==> src/rtl/usb_serial_port_if.sv <==
// usb_serial_port_if: load/store path between the address decoder and the USB UART.
interface usb_serial_port_if;
    logic [1:0] memRW;
    logic [2:0] index;
    logic [7:0] wrData;
    logic [7:0] rxData;
    logic [1:0] state;
    modport master(output memRW, index, wrData, input rxData, state);
    modport slave(input memRW, index, wrData, output rxData, state);
endinterface

==> src/rtl/usb_serial_port.sv <==
// usb_serial_port: memory-mapped 8N1 UART (data/status registers) for the USB serial bridge.
module usb_serial_port #(
    parameter int          CLKS_PER_BIT = 434,
    parameter logic [2:0]  IDX_DATA     = 3'b110,
    parameter logic [2:0]  IDX_STATE    = 3'b111
) (
    input  logic              clk,
    input  logic              rst,
    usb_serial_port_if.slave  bus,
    input  logic              u_txd,
    output logic              u_rxd
);
    localparam int CW = $clog2(CLKS_PER_BIT);
    localparam logic [CW-1:0] LAST = CW'(CLKS_PER_BIT - 1);
    localparam logic [CW-1:0] HALF = CW'(CLKS_PER_BIT / 2 - 1);

    typedef enum logic [1:0] {IDLE, START, DATA, STOP} st_t;

    logic [4:0] acc_q;
    logic hit, new_acc, wr_new, rd_new;
    st_t tx_st, tx_nx, rx_st, rx_nx;
    logic [CW-1:0] tx_cnt, rx_cnt;
    logic [2:0] tx_bit, rx_bit;
    logic [7:0] tx_byte, rx_sh, rx_q;
    logic [1:0] sync;
    logic txd_nx, tx_last, rx_last, rx_half, rx_line, rx_hold, avail, rx_done, rx_ferr;

    // Only the first cycle of a held {memRW, index} code counts as an access
    assign hit = bus.index == IDX_DATA && IDX_DATA != IDX_STATE;
    assign new_acc = {bus.memRW, bus.index} != acc_q;
    assign wr_new = new_acc && hit && bus.memRW == 2'b10;
    assign rd_new = new_acc && hit && bus.memRW == 2'b01;

    assign tx_last = tx_cnt == LAST;
    assign rx_last = rx_cnt == LAST;
    assign rx_half = rx_cnt == HALF;
    assign rx_line = sync[1];
    assign rx_done = rx_st == STOP && rx_last && rx_line;
    assign rx_ferr = rx_st == STOP && rx_last && !rx_line;

    assign bus.rxData = rx_q;
    assign bus.state = {avail, tx_st == IDLE};

    always_comb begin
        tx_nx = tx_st;
        txd_nx = 1'b1;
        case (tx_st)
            IDLE: begin
                tx_nx = wr_new ? START : IDLE;
                txd_nx = !wr_new;
            end
            START: begin
                tx_nx = tx_last ? DATA : START;
                txd_nx = tx_last ? tx_byte[0] : 1'b0;
            end
            DATA: begin
                tx_nx = tx_last && tx_bit == 3'd7 ? STOP : DATA;
                txd_nx = tx_last ? (tx_bit == 3'd7 ? 1'b1 : tx_byte[tx_bit + 3'd1]) : tx_byte[tx_bit];
            end
            default: tx_nx = tx_last ? IDLE : STOP;
        endcase
    end

    // After a framing error rx_hold blocks new starts until the line idles high
    always_comb begin
        rx_nx = rx_st;
        case (rx_st)
            IDLE:    rx_nx = !rx_line && !rx_hold ? START : IDLE;
            START:   rx_nx = rx_half ? (rx_line ? IDLE : DATA) : START;
            DATA:    rx_nx = rx_last && rx_bit == 3'd7 ? STOP : DATA;
            default: rx_nx = rx_last ? IDLE : STOP;
        endcase
    end

    always_ff @(posedge clk or negedge rst) begin
        if (!rst) begin
            acc_q <= '0;
            tx_st <= IDLE;
            u_rxd <= 1'b1;
            tx_cnt <= '0;
            tx_bit <= '0;
            tx_byte <= '0;
            sync <= 2'b11;
            rx_st <= IDLE;
            rx_cnt <= '0;
            rx_bit <= '0;
            rx_sh <= '0;
            rx_hold <= 1'b0;
            rx_q <= '0;
            avail <= 1'b0;
        end else begin
            acc_q <= {bus.memRW, bus.index};
            tx_st <= tx_nx;
            u_rxd <= txd_nx;
            tx_cnt <= tx_st == IDLE || tx_last ? '0 : tx_cnt + 1'b1;
            tx_bit <= tx_st == DATA && tx_last ? tx_bit + 3'd1 : tx_bit;
            tx_byte <= tx_st == IDLE && wr_new ? bus.wrData : tx_byte;
            sync <= {sync[0], u_txd};
            rx_st <= rx_nx;
            rx_cnt <= rx_st == IDLE || (rx_st == START && rx_half) || rx_last ? '0 : rx_cnt + 1'b1;
            rx_bit <= rx_st == DATA && rx_last ? rx_bit + 3'd1 : rx_bit;
            rx_sh <= rx_st == DATA && rx_last ? {rx_line, rx_sh[7:1]} : rx_sh;
            rx_hold <= rx_ferr ? 1'b1 : (rx_line ? 1'b0 : rx_hold);
            rx_q <= rx_done ? rx_sh : rx_q;
            avail <= rx_done ? 1'b1 : (rd_new ? 1'b0 : avail);
        end
    end
endmodule

==> src/flat_wrapper.sv <==
// flat-port wrapper written by rule: the top's interface ports become plain ports
module usb_serial_port_flat 
#(
    parameter int          CLKS_PER_BIT = 434,
    parameter logic [2:0]  IDX_DATA     = 3'b110,
    parameter logic [2:0]  IDX_STATE    = 3'b111
)
  (clk, rst, u_txd, u_rxd, bus_memRW, bus_index, bus_wrData, bus_rxData, bus_state);
  usb_serial_port_if bus_i ();
  input  logic clk;
  input  logic rst;
  input  logic u_txd;
  output logic u_rxd;
  input wire logic [$bits(bus_i.memRW)-1:0] bus_memRW;
  input wire logic [$bits(bus_i.index)-1:0] bus_index;
  input wire logic [$bits(bus_i.wrData)-1:0] bus_wrData;
  output wire logic [$bits(bus_i.rxData)-1:0] bus_rxData;
  output wire logic [$bits(bus_i.state)-1:0] bus_state;
  assign bus_i.memRW = bus_memRW;
  assign bus_i.index = bus_index;
  assign bus_i.wrData = bus_wrData;
  assign bus_rxData = bus_i.rxData;
  assign bus_state = bus_i.state;
  usb_serial_port #(.CLKS_PER_BIT(CLKS_PER_BIT), .IDX_DATA(IDX_DATA), .IDX_STATE(IDX_STATE)) u_core (.clk(clk), .rst(rst), .bus(bus_i), .u_txd(u_txd), .u_rxd(u_rxd));
endmodule
==> config.mk <==
export PLATFORM = asap7
export DESIGN_NAME = usb_serial_port_flat
export DESIGN_NICKNAME = d
export VERILOG_FILES = /design/src/rtl/usb_serial_port_if.sv /design/src/rtl/usb_serial_port.sv /design/src/flat_wrapper.sv
export SDC_FILE = /design/constraint.sdc
export NUM_CORES = 1
export LEC_CHECK = 0
export ABC_AREA = 1
export BUFFER_PORTS_ARGS = -buffer_cell BUFx2_ASAP7_75t_R
export CORE_ASPECT_RATIO = 2
export CORE_MARGIN = 1
export CORE_UTILIZATION = 36
export CORNER = TC
export DETAILED_ROUTE_END_ITERATION = 10
export PLACE_DENSITY_LB_ADDON = 0.3
export SYNTH_ARGS = -nofsm -noshare
export SYNTH_HDL_FRONTEND = slang
export SYNTH_SLANG_ARGS = --single-unit
export TNS_END_PERCENT = 30
==> constraint.sdc <==
# times in ps, capacitances in fF
create_clock -name clk -period 617 [get_ports clk]
set_clock_uncertainty 10 [all_clocks]
set_input_delay 30.85 -clock clk [delete_from_list [all_inputs] [get_ports clk]]
set_output_delay 30.85 -clock clk [all_outputs]
set_load 2 [all_outputs]
=== Word level (Yosys, flattened, before mapping) ===
Cells that the tools add are included.

* Flip-flop bits (word level): 62
* Latch bits: 0
* Bits in writable memories: 0
* ROM bits: 0
* Input port bits: 16
* Memories kept: 0

* Add/sub/neg operators: 4
* Multipliers: 0
* Divide/modulo/power cells: 0
* Order comparisons: 2
* Equal/unequal tests: 14
* Shifts and indexed selects: 0
* Mux-type cells: 25
* Bitwise logic cells: 0
* Reductions and logical operators: 23

{| class="wikitable"
|+ Operator list
! kind !! number
|-
| 9-bit by 1-bit adder with 9-bit output (second input constant) || 2
|-
| 9-bit equality test (second input constant) || 2
|-
| 9-bit 2-to-1 mux || 2
|-
| 1-bit logical AND || 13
|-
| 1-bit 2-to-1 mux || 13
|-
| 2-bit case mux with 3 select lines || 2
|-
| 2-bit 2-to-1 mux || 5
|-
| 3-bit equality test (second input constant) || 3
|-
| 9-bit by 8-bit equality test with 1-bit output (second input constant) || 1
|-
| 2-bit equality test (second input constant) || 4
|-
| 3-bit by 4-bit less-than comparator with 1-bit output (second input constant) || 2
|-
| 3-bit by 1-bit adder with 3-bit output (second input constant) || 2
|-
| 1-bit binary-select mux with 3-bit select || 2
|-
| 2-bit by 1-bit equality test with 1-bit output (second input constant) || 3
|-
| 5-bit inequality test || 1
|-
| 2-bit logical NOT || 2
|-
| 2-bit nonzero test || 2
|-
| 1-bit logical NOT || 3
|-
| 1-bit logical OR || 3
|-
| 1-bit case mux with 3 select lines || 1
|}

=== Logic depth before layout (Yosys ltp) ===
Gate-level depths: netlist (run 1).

* Depth in word-level cells: 6
* Gate-level depth with buffers: 8

=== Least setup slack after synthesis (run 1) ===
OpenSTA, ideal clock, no wires.

* Kind: register -> register
* From: reg u_core.rx_cnt[0]
* To: reg u_core.rx_bit[1]
* Library setup time: 28.4 ps
* Data arrival time: 213.5 ps
* Required time: 578.6 ps
* Path slack: 365.0 ps
* Cell stages (with the launch flop): 8
* Period minus slack after synthesis: 252.0 ps
* Cell sequence: DFFASRHQNx1 > INVx2 > AND3x1 > AND3x1 > BUFx6f > BUFx6f > NAND3x1 > OAI21x1

* Word-level cells in the longest chain between the ends: 2

{| class="wikitable"
|+ RTL lines
! element !! line !! source
|-
| start: declaration || usb_serial_port.sv:22 || <nowiki>logic [CW-1:0] tx_cnt, rx_cnt;</nowiki>
|-
| start signal: assignment || usb_serial_port.sv:100 || <nowiki>rx_cnt <= rx_st == IDLE || (rx_st == START && rx_half) || rx_last ? '0 : rx_cnt + 1'b1;</nowiki>
|-
| 9-bit equality test || usb_serial_port.sv:35 || <nowiki>assign rx_last = rx_cnt == LAST;</nowiki>
|-
| 1-bit logical AND || usb_serial_port.sv:101 || <nowiki>rx_bit <= rx_st == DATA && rx_last ? rx_bit + 3'd1 : rx_bit;</nowiki>
|-
| end signal: assignment || usb_serial_port.sv:101 ||
|-
| end: declaration || usb_serial_port.sv:23 || <nowiki>logic [2:0] tx_bit, rx_bit;</nowiki>
|}

No other way between the ends.
A chain may end at the register's enable or synchronous reset.

=== Final worst setup path (run 1) ===
* From: reg u_core.rx_cnt[0]
* To: reg u_core.rx_cnt[6]

* Word-level cells in the longest chain between the ends: 5

{| class="wikitable"
|+ RTL lines
! element !! line
|-
| parallel branches: the longest is 4 deep, another holds 9-bit by 1-bit adder with 9-bit output || n/a
|-
| 9-bit 2-to-1 mux * || usb_serial_port.sv:100
|}

Mark *: on every way between the ends.

==> results of run 1 <==
## cell usage in the layout (no fill, tap or decap), drive strengths merged
master	synthesis	final
NAND2	35	35
AOI21	8	8
AND4	10	10
AO21	8	8
NOR3	5	5
NOR2	31	31
OR3	4	4
INV	64	70
XOR2	13	13
XNOR2	3	3
OAI22	1	1
OR2	1	1
AND2	7	7
TIEHI	1	62
BUF	13	72
NAND3	29	29
OA21	3	3
OAI21	43	43
AND3	9	9
DFFASRHQN	62	62
## power by group through the flow
| stage | registers (uW) | clock network [uW] | logic [uW] |
|---|---|---|---|
| after floorplan | 75.7 | 0 | 6.87 |
| after global placement | 76.2 | 0 | 11.0 |
| after detailed placement | 76.3 | 0 | 11.1 |
| after CTS | 74.0 | 86.5 | 14.8 |
| after global routing | 74.0 | 89.6 | 15.9 |
| final | 74.0 | 83.7 | 14.8 |
## logic make-up after synthesis
family | synth area share
flops | 0.448
simple gates | 0.283
xor+xnor | 0.0489
buf+inv | 0.0836
other cells | 0.000834
compound gates | 0.136
## routing by layer
| layer | GRT usage | share of wire | routed length, microns |
|---|---|---|---|
| M6 | 0 | 0 | 0 |
| M7 | 0 | 0 | 0 |
| M2 | 0.0983 | 0.30 | 261 |
| M3 | 0.138 | 0.62 | 534 |
| M4 | 0.0136 | 0.035 | 30 |
| M5 | 0.0251 | 0.041 | 35 |
## repair_timing
item,4_1_cts,5_1_grt
gates resized for setup,0,0
hold buffers,35,0
setup endpoints to repair,0,0
endpoints found under the hold margin,53,0
## Yosys cell counts (all sizes together)
| cell type | count |
|---|---|
| AND3 | 9 |
| TIEHI | 1 |
| AND2 | 7 |
| AOI21 | 8 |
| XNOR2 | 3 |
| OR2 | 1 |
| BUF | 13 |
| NAND2 | 35 |
| OA21 | 3 |
| AND4 | 10 |
| OAI21 | 43 |
| OR3 | 4 |
| INV | 64 |
| XOR2 | 13 |
| NOR2 | 31 |
| NOR3 | 5 |
| DFFASRHQN | 62 |
| AO21 | 8 |
| NAND3 | 29 |
| OAI22 | 1 |
## stage by stage
stage | worst slack, ps | total power, uW | std cells | util
2_1_floorplan | 365 | 82.6 | 411 | -
3_3_place_gp | 239 | 87.2 | 549 | 0.417
3_5_place_dp | 234 | 87.3 | 549 | 0.417
4_1_cts | 229 | 175 | 600 | 0.447
5_1_grt | 216 | 179 | 600 | 0.447
6_report | 231 | 172 | 600 | 0.447
## registers in the layout, indices dropped and copies added (netlist names)
register           count
u_core.rx_sh           8
u_core.rx_cnt          9
u_core.sync            2
u_core.avail           1
u_core.tx_byte         8
u_core.tx_cnt          9
u_core.tx_bit          3
u_core.tx_st           2
u_core.acc_q           5
u_core.u_rxd           1
u_core.rx_bit          3
u_core.rx_hold         1
u_core.rx_st           2
u_core.bus.rxData      8
## critical path, stage by stage, from the launching register on
cell and delay (ps):
DFFASRHQNx1_ASAP7_75t_R 78, INVx2_ASAP7_75t_R 21, AND3x1_ASAP7_75t_R 31, AND3x1_ASAP7_75t_R 99, OR3x1_ASAP7_75t_R 109, NOR2x2_ASAP7_75t_R 24
## layout make-up
cell class              count  area, sq um
clock buffers              10         1.09
clock inverters             6        0.554
fillers                   773         78.5
inverters                  64         2.84
multi-input cells         210         24.5
flip-flops and latches     62         23.5
well taps                 124         3.62
tie cells                  62         2.71
repair buffers             62         4.53
## path summary, 6_finish.rpt
check                      slack [ps]                       start  depth (start not counted)                                to
setup / recovery                  231  u_core.rx_cnt[0]$_DFF_PN0_                          5        u_core.rx_cnt[6]$_DFF_PN0_
hold / removal                      3                         rst                          2  u_core.bus.rxData[3]$_DFFE_PN0P_
setup reg to reg                  231  u_core.rx_cnt[0]$_DFF_PN0_                          5        u_core.rx_cnt[6]$_DFF_PN0_
hold reg to reg                    36    u_core.sync[0]$_DFF_PN1_                          1          u_core.sync[1]$_DFF_PN1_
max in group asynchronous         478                         rst                          3     u_core.tx_byte[3]$_DFFE_PN0P_
min in group clk                    9               bus_wrData[0]                          5     u_core.tx_byte[0]$_DFFE_PN0P_
==> insert_results.sql, run 1 <==
INSERT INTO impl_metrics (metric_group, metric, value, unit) VALUES
('die', 'design.die.area', '201', 'sq um'),
('cts', 'cts.sinks', '62', ''),
('worst_setup_path', 'timing.critical_path.from_type', 'flip-flop', ''),
('pwr', 'power.internal', '115', 'uW'),
('die', 'die_height', '19.1', 'microns'),
('cts', 'cts_tree', 'done', ''),
('cts', 'number_of_post_cts_setup_repair_buffers', '0', ''),
('route', 'post_drt_via_cell_ratio', '5.31', ''),
('global_route', 'grt_pass1_vias', '3290', ''),
('final_layout', 'design.final.nets', '487', ''),
('route', 'route.final.wire_length', '861', 'microns'),
('pwr', 'p_leak', '0.0456', 'uW'),
('final_layout', 'antenna_cells', '0', ''),
('final_layout', 'final_area', '63.4', 'sq um'),
('final_layout', 'syn_to_layout_area_delta', '20.8', '%'),
('synth', 'count_of_different_cell_masters_after_synthesis', '30', ''),
('die', 'floorplan.core_area', '142', 'sq um'),
('worst_hold_path', 'worst_min_delay_path_category', 'in -> async', ''),
('worst_setup_path', 'endpoint_kind', 'flip-flop', ''),
('worst_setup_path', 'worstPathMaxFanout', '14', ''),
('timing', 'timing_worst_slew_pin_value', '188', 'ps'),
('global_route', 'grt_max_degree', '43', ''),
('synth', 'syn_area_per_cell', '0.150', 'sq um'),
('route', 'drtPass1Iterations', '4', ''),
('cts', 'cts.reportedPaths.clkPinSlew', '25', 'ps'),
('placement', 'hpwlAfterDp', '673', 'microns'),
('global_route', 'grt_use_total', '0.0573', ''),
('global_route', 'grt_pass1_wl', '1470', 'microns'),
('route', 'wire_per_inst', '1.44', 'microns'),
('flow_run', 'max-cap-violations', '0', ''),
('die', 'die_w', '10.5', 'microns'),
('pwr', 'seq_power_share', '0.429', ''),
('cts', 'cts_buffers', '9', ''),
('pwr', 'power-per-cell-area', '2720', 'nW/um^2'),
('die', 'starting_utilization_of_the_core_area', '0.370', ''),
('route', 'antenna_left', '0', ''),
('timing', 'fin_hold_ws', '2.79', 'ps'),
('pwr', 'max-vdd-ir-drop', '911', 'uV'),
('cts', 'htree_num_levels', '3', ''),
('synth', 'synth.yosys.seq_area_share', '0.448', ''),
('cts', 'clock_path_buffers', '2', ''),
('worst_setup_path', 'required', '660', 'ps'),
('status', 'status', 'complete, no violations', ''),
('timing', 'setup-violations-final', '0', ''),
('pwr', 'switching_power', '57.1', 'uW'),
('route', 'dr_total_vias', '3185', ''),
('pwr', 'power.share.switching', '0.331', ''),
('die', 'floorplan.io_pins', '27', ''),
('worst_setup_path', 'crit_arrival', '429', 'ps'),
('placement', 'placement.io_buffers', '26', ''),
('cts', 'clock_latency', '63', 'ps'),
('pwr', 'combPwrFrac', '0.086', ''),
('route', 'dr.first_iter.drc_count', '74', ''),
('synth', 'synth_top_cell_area_share', '0.448', ''),
('final_layout', 'drive_gt1_frac', '0.252', ''),
('timing', 'max_clock_freq', '2590', 'MHz'),
('synth', 'netlist.top_cell.by_area', 'DFFASRHQNx1_ASAP7_75t_R', ''),
('placement', 'dpl-instance-area', '59.2', 'sq um'),
('timing', 'period_utilisation_layout', '0.626', ''),
('timing', 'fin_crit', '386', 'ps'),
('worst_setup_path', 'critical_path_class', 'reg -> reg', ''),
('timing', 'slew_violations', '0', ''),
('pwr', 'clock_power_share', '0.485', ''),
('global_route', 'overflow', '0', ''),
('route', 'drc', '0', ''),
('placement', 'place.gp.congestion', '0.554', ''),
('timing', 'final.setup.tns', '0', 'ps'),
('timing', 'timing_hold_violations_final', '0', ''),
('synth', 'ys_top_cells_by_area', 'DFFASRHQNx1_ASAP7_75t_R, OAI21x1_ASAP7_75t_R, NAND3x1_ASAP7_75t_R', ''),
('synth', 'yosys_warning_total', '1', ''),
('cts', 'ctsRootBufferMaster', 'BUFx4_ASAP7_75t_R', ''),
('timing', 'timing.slew.headroom', '0.414', ''),
('die', 'rows', '62', ''),
('synth', 'postSynthRegisterBits', '62', ''),
('synth', 'gate_count_post_synth', '350', ''),
('synth', 'cell_area_after_technology_mapping', '52.5', 'sq um'),
('timing', 'unrepaired_setup_endpoints_after_global_routing', 'no', '');
Power figures use the tool's default switching activity.
==> run 2: changes to the inputs <==
==> constraint.sdc (replaced) <==
# times in ps, capacitances in fF
create_clock -name clk -period 350 [get_ports clk]
set_clock_uncertainty 10 [all_clocks]
set_input_delay 17.5 -clock clk [delete_from_list [all_inputs] [get_ports clk]]
set_output_delay 17.5 -clock clk [all_outputs]
set_load 2 [all_outputs]
==> run 2 against run 1 <==
Net effect: largest cell class unchanged; clock power rose by 70%; die area did not move; combinational power rose by 110%; critical path type unchanged; register-to-register slack got worse by 160 ps; worst hold slack improved by 0.43 ps; setup slack got worse by 160 ps; first-iteration DRC count fell by 53%; critical path depth rose by 1; count of clock-buffer cells in the layout fell by 1; routed wire length rose by 11%; power rose by 75%; via count rose by 6.4%.
==> insert_results.sql, run 2 (synthesis gave the netlist of run 1 again) <==
INSERT INTO impl_metrics (metric_group, metric, value, unit) VALUES
('die', 'design.die.area', '201', 'sq um'),
('die', 'die_height', '19.1', 'microns'),
('global_route', 'grtUsagem4', '0.0162', ''),
('global_route', 'grt_util_m3', '0.154', ''),
('final_layout', 'largestRegisters', 'u_core.rx_cnt (9), u_core.tx_cnt (9)', ''),
('global_route', 'grt_pass1_vias', '3431', ''),
('pwr', 'power-per-cell-area', '4630', 'nW/um^2'),
('worst_hold_path', 'worst_min_delay_path_category', 'in -> reg', ''),
('global_route', 'grt_use_total', '0.0627', ''),
('cts', 'htree_num_levels', '3', ''),
('global_route', 'grt_max_degree', '22', ''),
('worst_setup_path', 'worst_path_largest_cell_delay', '78', 'ps'),
('route', 'wire_per_inst', '1.53', 'microns'),
('cts', 'clock_latency', '64', 'ps'),
('final_layout', 'layout_commonest_cell', 'BUFx2_ASAP7_75t_R', ''),
('timing', 'timing_worst_slew_pin_value', '156', 'ps'),
('pwr', 'p_leak', '0.0477', 'uW'),
('pwr', 'seq_power_share', '0.428', ''),
('cts', 'cts.reportedPaths.clkPinSlew', '23', 'ps'),
('global_route', 'grt.m2_usage', '0.104', ''),
('placement', 'placement.io_buffers', '26', ''),
('cts', 'cts_tree', 'done', ''),
('die', 'floorplan.io_pins', '27', ''),
('route', 'antenna_left', '0', ''),
('worst_setup_path', 'timing.critical_path.from_type', 'flip-flop', ''),
('global_route', 'grt_pass1_wl', '1590', 'microns'),
('worst_setup_path', 'setup.reg_to_reg.worst_slack', '70', 'ps'),
('pwr', 'power.share.switching', '0.348', ''),
('final_layout', 'fillCellCount', '766', ''),
('route', 'route.layer.m2.wl', '294', 'microns'),
('flow_run', 'max-cap-violations', '0', ''),
('cts', 'ctsRootBufferMaster', 'BUFx4_ASAP7_75t_R', ''),
('worst_setup_path', 'r2r_start', 'u_core.rx_cnt[0]$_DFF_PN0_', ''),
('worst_hold_path', 'holdCritStartpoint', 'bus_memRW[0]', ''),
('pwr', 'clock_power_share', '0.469', ''),
('die', 'floorplan.core_area', '142', 'sq um'),
('worst_setup_path', 'endpoint_kind', 'flip-flop', ''),
('timing', 'setup-violations-final', '0', ''),
('route', 'detailroute.wirelength.m4', '41', 'microns'),
('route', 'dr.first_iter.drc_count', '35', ''),
('final_layout', 'multiInputGateArea', '24.5', 'sq um'),
('global_route', 'gr-max-usage-layer', 'M3', ''),
('cts', 'cts.sinks', '62', ''),
('route', 'post_drt_via_cell_ratio', '5.43', ''),
('route', 'dr_total_vias', '3390', ''),
('worst_setup_path', 'setup.worst_path.start', 'u_core.rx_cnt[0]$_DFF_PN0_', ''),
('pwr', 'combPwrFrac', '0.103', ''),
('timing', 'final.setup.tns', '0', 'ps'),
('die', 'die_w', '10.5', 'microns'),
('timing', 'fin_hold_ws', '3.22', 'ps'),
('worst_setup_path', 'timing.critical_path.max_delay_family', 'simple AND/OR/NAND/NOR gates', ''),
('worst_setup_path', 'required', '385', 'ps'),
('pwr', 'max-vdd-ir-drop', '1610', 'uV'),
('route', 'routed-wl-m3', '582', 'microns'),
('route', 'drc', '0', ''),
('cts', 'cts_repair_resize_count', '0', ''),
('timing', 'timing_hold_violations_final', '0', ''),
('route', 'route.final.wire_length', '953', 'microns'),
('worst_setup_path', 'crit_top_cell', 'AND3x1_ASAP7_75t_R', ''),
('worst_setup_path', 'path_buf_inv', '2', ''),
('final_layout', 'drive_gt1_frac', '0.288', ''),
('worst_setup_path', 'critical_path.slowest_cell', 'DFFASRHQNx1_ASAP7_75t_R', ''),
('worst_setup_path', 'cp_cell_sequence', 'INVx2 > AND3x1 > AND3x1 > BUFx3 > NAND3x1 > OAI21x1', ''),
('final_layout', 'design.final.nets', '511', ''),
('timing', 'period_utilisation_layout', '0.799', ''),
('worst_setup_path', 'crit_arrival', '314', 'ps'),
('placement', 'place.gp.congestion', '0.556', ''),
('timing', 'timing.slew.headroom', '0.512', ''),
('pwr', 'switching_power', '105', 'uW'),
('die', 'rows', '62', ''),
('route', 'drtPass1Iterations', '4', ''),
('cts', 'clock_path_buffers', '2', ''),
('final_layout', 'antenna_cells', '0', ''),
('final_layout', 'syn_to_layout_area_delta', '24.5', '%'),
('timing', 'unrepaired_setup_endpoints_after_global_routing', 'no', ''),
('placement', 'hpwlAfterDp', '707', 'microns'),
('worst_setup_path', 'worstPathMaxFanout', '11', ''),
('pwr', 'power.internal', '197', 'uW'),
('timing', 'max_clock_freq', '3580', 'MHz'),
('cts', 'cts_buffers', '9', ''),
('timing', 'fin_crit', '280', 'ps'),
('final_layout', 'most-common-layout-cells', 'BUFx2_ASAP7_75t_R, DFFASRHQNx1_ASAP7_75t_R, TIEHIx1_ASAP7_75t_R', ''),
('global_route', 'overflow', '0', ''),
('worst_setup_path', 'critical_path_class', 'reg -> reg', ''),
('timing', 'slew_violations', '0', ''),
('status', 'status', 'complete, no violations', ''),
('die', 'starting_utilization_of_the_core_area', '0.370', ''),
('final_layout', 'sequential_cell_area', '23.5', 'sq um');
-- run 2: changes by cell type in the layout (fill, tap and decap cells not counted) --
cell | previous run | this run
INVx3_ASAP7_75t_R | 1 | 4
INVx5_ASAP7_75t_R | 1 | 0
BUFx8_ASAP7_75t_R | 1 | 0
INVx6_ASAP7_75t_R | 1 | 0
BUFx3_ASAP7_75t_R | 1 | 9
INVx4_ASAP7_75t_R | 3 | 2
CKINVDCx5p33_ASAP7_75t_R | 0 | 1
BUFx2_ASAP7_75t_R | 61 | 77
-- run 2: path summary, 6_finish.rpt --
check | endpoint | cells after the start
setup reg to reg | u_core.rx_sh[1]$_DFFE_PN0P_ | 6
hold reg to reg | u_core.sync[1]$_DFF_PN1_ | 1
max in group asynchronous | u_core.rx_cnt[4]$_DFF_PN0_ | 5
hold / removal | u_core.acc_q[3]$_DFF_PN0_ | 4
setup / recovery | u_core.rx_sh[1]$_DFFE_PN0P_ | 6
min in group asynchronous | u_core.rx_cnt[1]$_DFF_PN0_ | 4
-- run 2: cell type report --
type / count / area share
Tap cell: 124 / 0.0554
Clock buffer: 9 / 0.0141
Clock inverter: 7 / 0.0121
Sequential cell: 62 / 0.360
Timing Repair Buffer: 86 / 0.0980
Multi-Input combinational cell: 210 / 0.376
Inverter: 64 / 0.0435
Tie cell: 62 / 0.0415
-- run 2: power by group through the flow --
stage / Clock [uW] / Sequential (uW) / Combinational (uW)
3_3_place_gp: 0 / 133 / 21.2
3_5_place_dp: 0 / 134 / 21.4
2_1_floorplan: 0 / 133 / 12.1
5_1_grt: 151 / 129 / 33.1
4_1_cts: 146 / 129 / 30.8
6_report: 142 / 129 / 31.0
-- run 2: worst min-delay path: cells and delay by family --
kind	cells	cell delay, ps
buffers and inverters	4	74
-- run 2: metal layers --
layer,up-vias,part of all wire
M7,-,0
M6,0,0
M5,0,0.036
M4,28,0.043
M3,104,0.61
M2,1925,0.31
M1,1333,-
-- run 2: per-stage QoR --
| stage | worst slack, ps | total power (uW) | instances | cell area (sq um) | util |
|---|---|---|---|---|---|
| floorplan | 98.0 | 146 | 411 | 55.1 | - |
| global placement | 73.5 | 155 | 557 | 59.9 | 0.422 |
| detailed placement | 70.4 | 155 | 557 | 59.9 | 0.422 |
| CTS | 72.1 | 306 | 623 | 65.2 | 0.460 |
| global route | 60.5 | 314 | 624 | 65.3 | 0.460 |
| finish | 70.4 | 302 | 624 | 65.3 | 0.460 |
-- run 2: what timing repair did --
item | in CTS | in global routing
endpoints found under the setup margin | 0 | 0
setup buffers | 0 | 0
endpoints found under the hold margin | 50 | 1
hold buffers | 50 | 1
==> run 3: changes to the inputs <==
--- a/config.mk
+++ b/config.mk
@@ -5,7 +5,7 @@
 export SDC_FILE = /design/constraint.sdc
 export NUM_CORES = 1
 export LEC_CHECK = 0
-export ABC_AREA = 1
+export ABC_AREA = 0
 export BUFFER_PORTS_ARGS = -buffer_cell BUFx2_ASAP7_75t_R
 export CORE_ASPECT_RATIO = 2
 export CORE_MARGIN = 1
==> constraint.sdc (replaced) <==
# times in ps, capacitances in fF
create_clock -name clk -period 240 [get_ports clk]
set_clock_uncertainty 10 [all_clocks]
set_input_delay 12 -clock clk [delete_from_list [all_inputs] [get_ports clk]]
set_output_delay 12 -clock clk [all_outputs]
set_load 2 [all_outputs]
==> run 3 against run 2 <==
Net effect: the run now ends with negative setup slack unresolved; via count fell by 7.0%; power is 120% higher; clock power grew 63%; design area fell by 2.7%; maximum frequency is 3.3% higher; register-to-register slack worse by 100 ps; setup slack got worse by 100 ps; final cell count down 3.4%; sequential power grew 110%; critical path type unchanged; largest power group is now sequential cells.
==> insert_results.sql, run 3 <==
INSERT INTO impl_metrics (metric_group, metric, value, unit) VALUES
('final_layout', 'layout_commonest_cell', 'BUFx2_ASAP7_75t_R', ''),
('cts', 'cts.sinks', '62', ''),
('flow_run', 'max-cap-violations', '0', ''),
('route', 'route.top_layer_used', 'M5', ''),
('global_route', 'grt_pass1_wl', '1320', 'microns'),
('route', 'drc', '0', ''),
('cts', 'ctsRootBufferMaster', 'BUFx4_ASAP7_75t_R', ''),
('worst_setup_path', 'endpoint_kind', 'flip-flop', ''),
('synth', 'post_synth_fa_ha_maj_area_fraction', '0', ''),
('route', 'route.layer.m2.wl', '300', 'microns'),
('timing', 'timing.slew.headroom', '0.705', ''),
('worst_setup_path', 'cp_cell_sequence', 'OR3x1 > OR2x2 > OR3x1 > OR3x1 > XOR2x2 > AND2x4', ''),
('placement', 'dp_cells', '514', ''),
('route', 'post_drt_via_cell_ratio', '5.23', ''),
('synth', 'yosys.area_share.xor_xnor', '0.0412', ''),
('final_layout', 'antenna_cells', '0', ''),
('die', 'starting_utilization_of_the_core_area', '0.366', ''),
('worst_setup_path', 'critical_path_class', 'reg -> reg', ''),
('timing', 'unrepaired_setup_endpoints_after_global_routing', 'yes', ''),
('die', 'design.die.area', '170', 'sq um'),
('synth', 'largest_family_of_logic_cells_by_synthesized_area', 'simple AND/OR/NAND/NOR gates', ''),
('route', 'drtPass1Iterations', '3', ''),
('worst_setup_path', 'timing.critical_path.max_delay_family', 'simple AND/OR/NAND/NOR gates', ''),
('synth', 'syn_area_per_cell', '0.155', 'sq um'),
('final_layout', 'drive_gt1_frac', '0.458', ''),
('final_layout', 'most-common-layout-cells', 'BUFx2_ASAP7_75t_R, DFFASRHQNx1_ASAP7_75t_R, TIEHIx1_ASAP7_75t_R', ''),
('pwr', 'power-per-cell-area', '10400', 'nW/um^2'),
('worst_setup_path', 'worst_path_largest_cell_delay', '64', 'ps'),
('route', 'dr_total_vias', '3154', ''),
('placement', 'place_ws', '-35.0', 'ps'),
('synth', 'gate_count_post_synth', '279', ''),
('worst_setup_path', 'worstPathMaxFanout', '2', ''),
('timing', 'finalWorstSetupSlack', '-30.6', 'ps'),
('worst_setup_path', 'timing.critical_path.from_type', 'flip-flop', ''),
('worst_setup_path', 'critical_path.slowest_cell', 'DFFASRHQNx1_ASAP7_75t_R', ''),
('placement', 'place.gp.congestion', '0.526', ''),
('synth', 'synth_commonest_cells', 'DFFASRHQNx1_ASAP7_75t_R, INVx1_ASAP7_75t_R, AND3x1_ASAP7_75t_R, NAND2x1_ASAP7_75t_R, AND2x2_ASAP7_75t_R', ''),
('pwr', 'p_leak', '0.0548', 'uW'),
('cts', 'htree_num_levels', '3', ''),
('route', 'routed-wl-m3', '413', 'microns'),
('placement', 'placement.io_buffers', '26', ''),
('pwr', 'max-vdd-ir-drop', '3160', 'uV'),
('die', 'floorplan.core_area', '118', 'sq um'),
('cts', 'clock_path_buffers', '2', ''),
('status', 'status', 'finished, violations left', ''),
('timing', 'slew_violations', '0', ''),
('global_route', 'grt_pass1_vias', '3090', ''),
('worst_hold_path', 'worst_min_delay_path_category', 'in -> reg', ''),
('timing', 'setup-violations-final', '51', ''),
('timing', 'fin_crit', '271', 'ps'),
('cts', 'cts_tree', 'done', ''),
('final_layout', 'largestRegisters', 'u_core.rx_cnt (9), u_core.tx_cnt (9)', ''),
('placement', 'hpwlAfterDp', '497', 'microns'),
('synth', 'synth.yosys.seq_area_share', '0.545', ''),
('cts', 'cts_buffers', '9', ''),
('status', 'failed_checks', 'negative setup slack', ''),
('global_route', 'grt_use_total', '0.0601', ''),
('synth', 'postSynthRegisterBits', '62', ''),
('final_layout', 'final_area', '63.6', 'sq um'),
('synth', 'ys_top_cells_by_area', 'DFFASRHQNx1_ASAP7_75t_R, AND3x1_ASAP7_75t_R, NAND2x1_ASAP7_75t_R', ''),
('final_layout', 'design.final.nets', '502', ''),
('route', 'dr.first_iter.drc_count', '34', ''),
('worst_setup_path', 'crit_top_cell', 'OR3x1_ASAP7_75t_R', ''),
('synth', 'synth-compound-area-share', '0.116', ''),
('cts', 'clock_latency', '61', 'ps'),
('synth', 'count_of_different_cell_masters_after_synthesis', '29', ''),
('global_route', 'overflow', '0', ''),
('synth', 'yosys_warning_total', '1', ''),
('route', 'route.final.wire_length', '782', 'microns'),
('die', 'rows', '57', ''),
('route', 'detailroute.wirelength.m4', '53', 'microns'),
('final_layout', 'syn_to_layout_area_delta', '47.3', '%'),
('worst_setup_path', 'required', '276', 'ps'),
('die', 'floorplan.io_pins', '27', ''),
('placement', 'dpl-instance-area', '54.1', 'sq um'),
('timing', 'timing_hold_violations_final', '0', ''),
('timing', 'timing_worst_slew_pin_value', '94.3', 'ps'),
('synth', 'netlist.top_cell.by_area', 'DFFASRHQNx1_ASAP7_75t_R', ''),
('synth', 'cell_area_after_technology_mapping', '43.2', 'sq um'),
('synth', 'share_of_synthesized_flip_flops_with_an_asynchronous_set_or_reset', '1.00', ''),
('die', 'die_height', '17.5', 'microns'),
('worst_setup_path', 'crit_arrival', '307', 'ps'),
('pwr', 'design_power_total', '658', 'uW'),
('die', 'die_w', '9.74', 'microns'),
('cts', 'cts.reportedPaths.clkPinSlew', '20', 'ps'),
('route', 'antenna_left', '0', ''),
('synth', 'synth.most_common_cell', 'DFFASRHQNx1_ASAP7_75t_R', ''),
('global_route', 'grt_max_degree', '21', ''),
('synth', 'synth-main-ff-cell', 'DFFASRHQNx1_ASAP7_75t_R', ''),
('final_layout', 'finalNonFillerCells', '603', ''),
('synth', 'synth_top_cell_area_share', '0.545', ''),
('route', 'wire_per_inst', '1.30', 'microns'),
('synth', 'simple_gate_share_of_the_synthesized_area', '0.251', ''),
('timing', 'max_clock_freq', '3700', 'MHz'),
('timing', 'period_utilisation_layout', '1.13', ''),
('worst_setup_path', 'path_buf_inv', '0', '');
==> run 3: worst paths after layout <==
path	endpoint	startpoint	slack (ps)	depth (start not counted)
setup / recovery	u_core.tx_cnt[8]$_DFF_PN0_	u_core.tx_cnt[2]$_DFF_PN0_	-31	6
hold / removal	u_core.tx_byte[7]$_DFFE_PN0P_	bus_wrData[7]	6	6
setup reg to reg	u_core.tx_cnt[8]$_DFF_PN0_	u_core.tx_cnt[2]$_DFF_PN0_	-31	6
hold reg to reg	u_core.sync[1]$_DFF_PN1_	u_core.sync[0]$_DFF_PN1_	37	1
max in group asynchronous	u_core.sync[0]$_DFF_PN1_	rst	138	5
min in group asynchronous	u_core.avail$_DFFE_PN0P_	rst	8	5
==> run 3: logic make-up after synthesis <==
family	Yosys count
flip-flops	62
other	1
AO/OA/AOI/OAI	47
XOR/XNOR	11
AND/OR/NAND/NOR	117
buffers and inverters	41
==> run 3: area by class of cell <==
class / count / area (sq um)
Tap cell: 114 / 3.32
Timing Repair Buffer: 140 / 11.6
Inverter: 35 / 1.56
Fill cell: 616 / 54.4
Sequential cell: 62 / 23.5
Multi-Input combinational cell: 176 / 19.1
Clock buffer: 14 / 1.72
Tie cell: 62 / 2.71
==> run 3: per-layer routing <==
metal	GRT usage	vias up
M7	0	-
M6	0	0
M5	0.0195	0
M4	0.0263	20
M3	0.128	99
M2	0.119	1773
M1	-	1262
==> run 3: report_power, final <==
part | internal (uW) | switching [uW]
combinational | 93.9 | 68.4
sequential | 243 | 21.5
clock | 130 | 101
total | 467 | 191
==> run 3: repair_timing <==
item,CTS,global route
pin swaps,24,11
hold buffers,51,0
cloned,1,0
endpoints found under the hold margin,35,0
setup buffers,12,11
resized for setup,18,11
setup endpoints to repair,51,53
==> run 3: stage by stage <==
step | utilization | hold WS (ps) | setup TNS, ps
after CTS | 0.525 | 3.58 | -670
after global placement | 0.459 | 7.48 | -879
after floorplan | - | -24.7 | -726
after detailed placement | 0.459 | 7.57 | -976
final | 0.539 | 6.25 | -848
after global routing | 0.539 | 3.63 | -1193
==> run 3: worst min-delay path: stages <==
cell                 delay (ps)
BUFx2_ASAP7_75t_R            15
BUFx2_ASAP7_75t_R            17
BUFx2_ASAP7_75t_R            17
INVx1_ASAP7_75t_R             8
NAND2x1_ASAP7_75t_R           8
OA21x2_ASAP7_75t_R           15
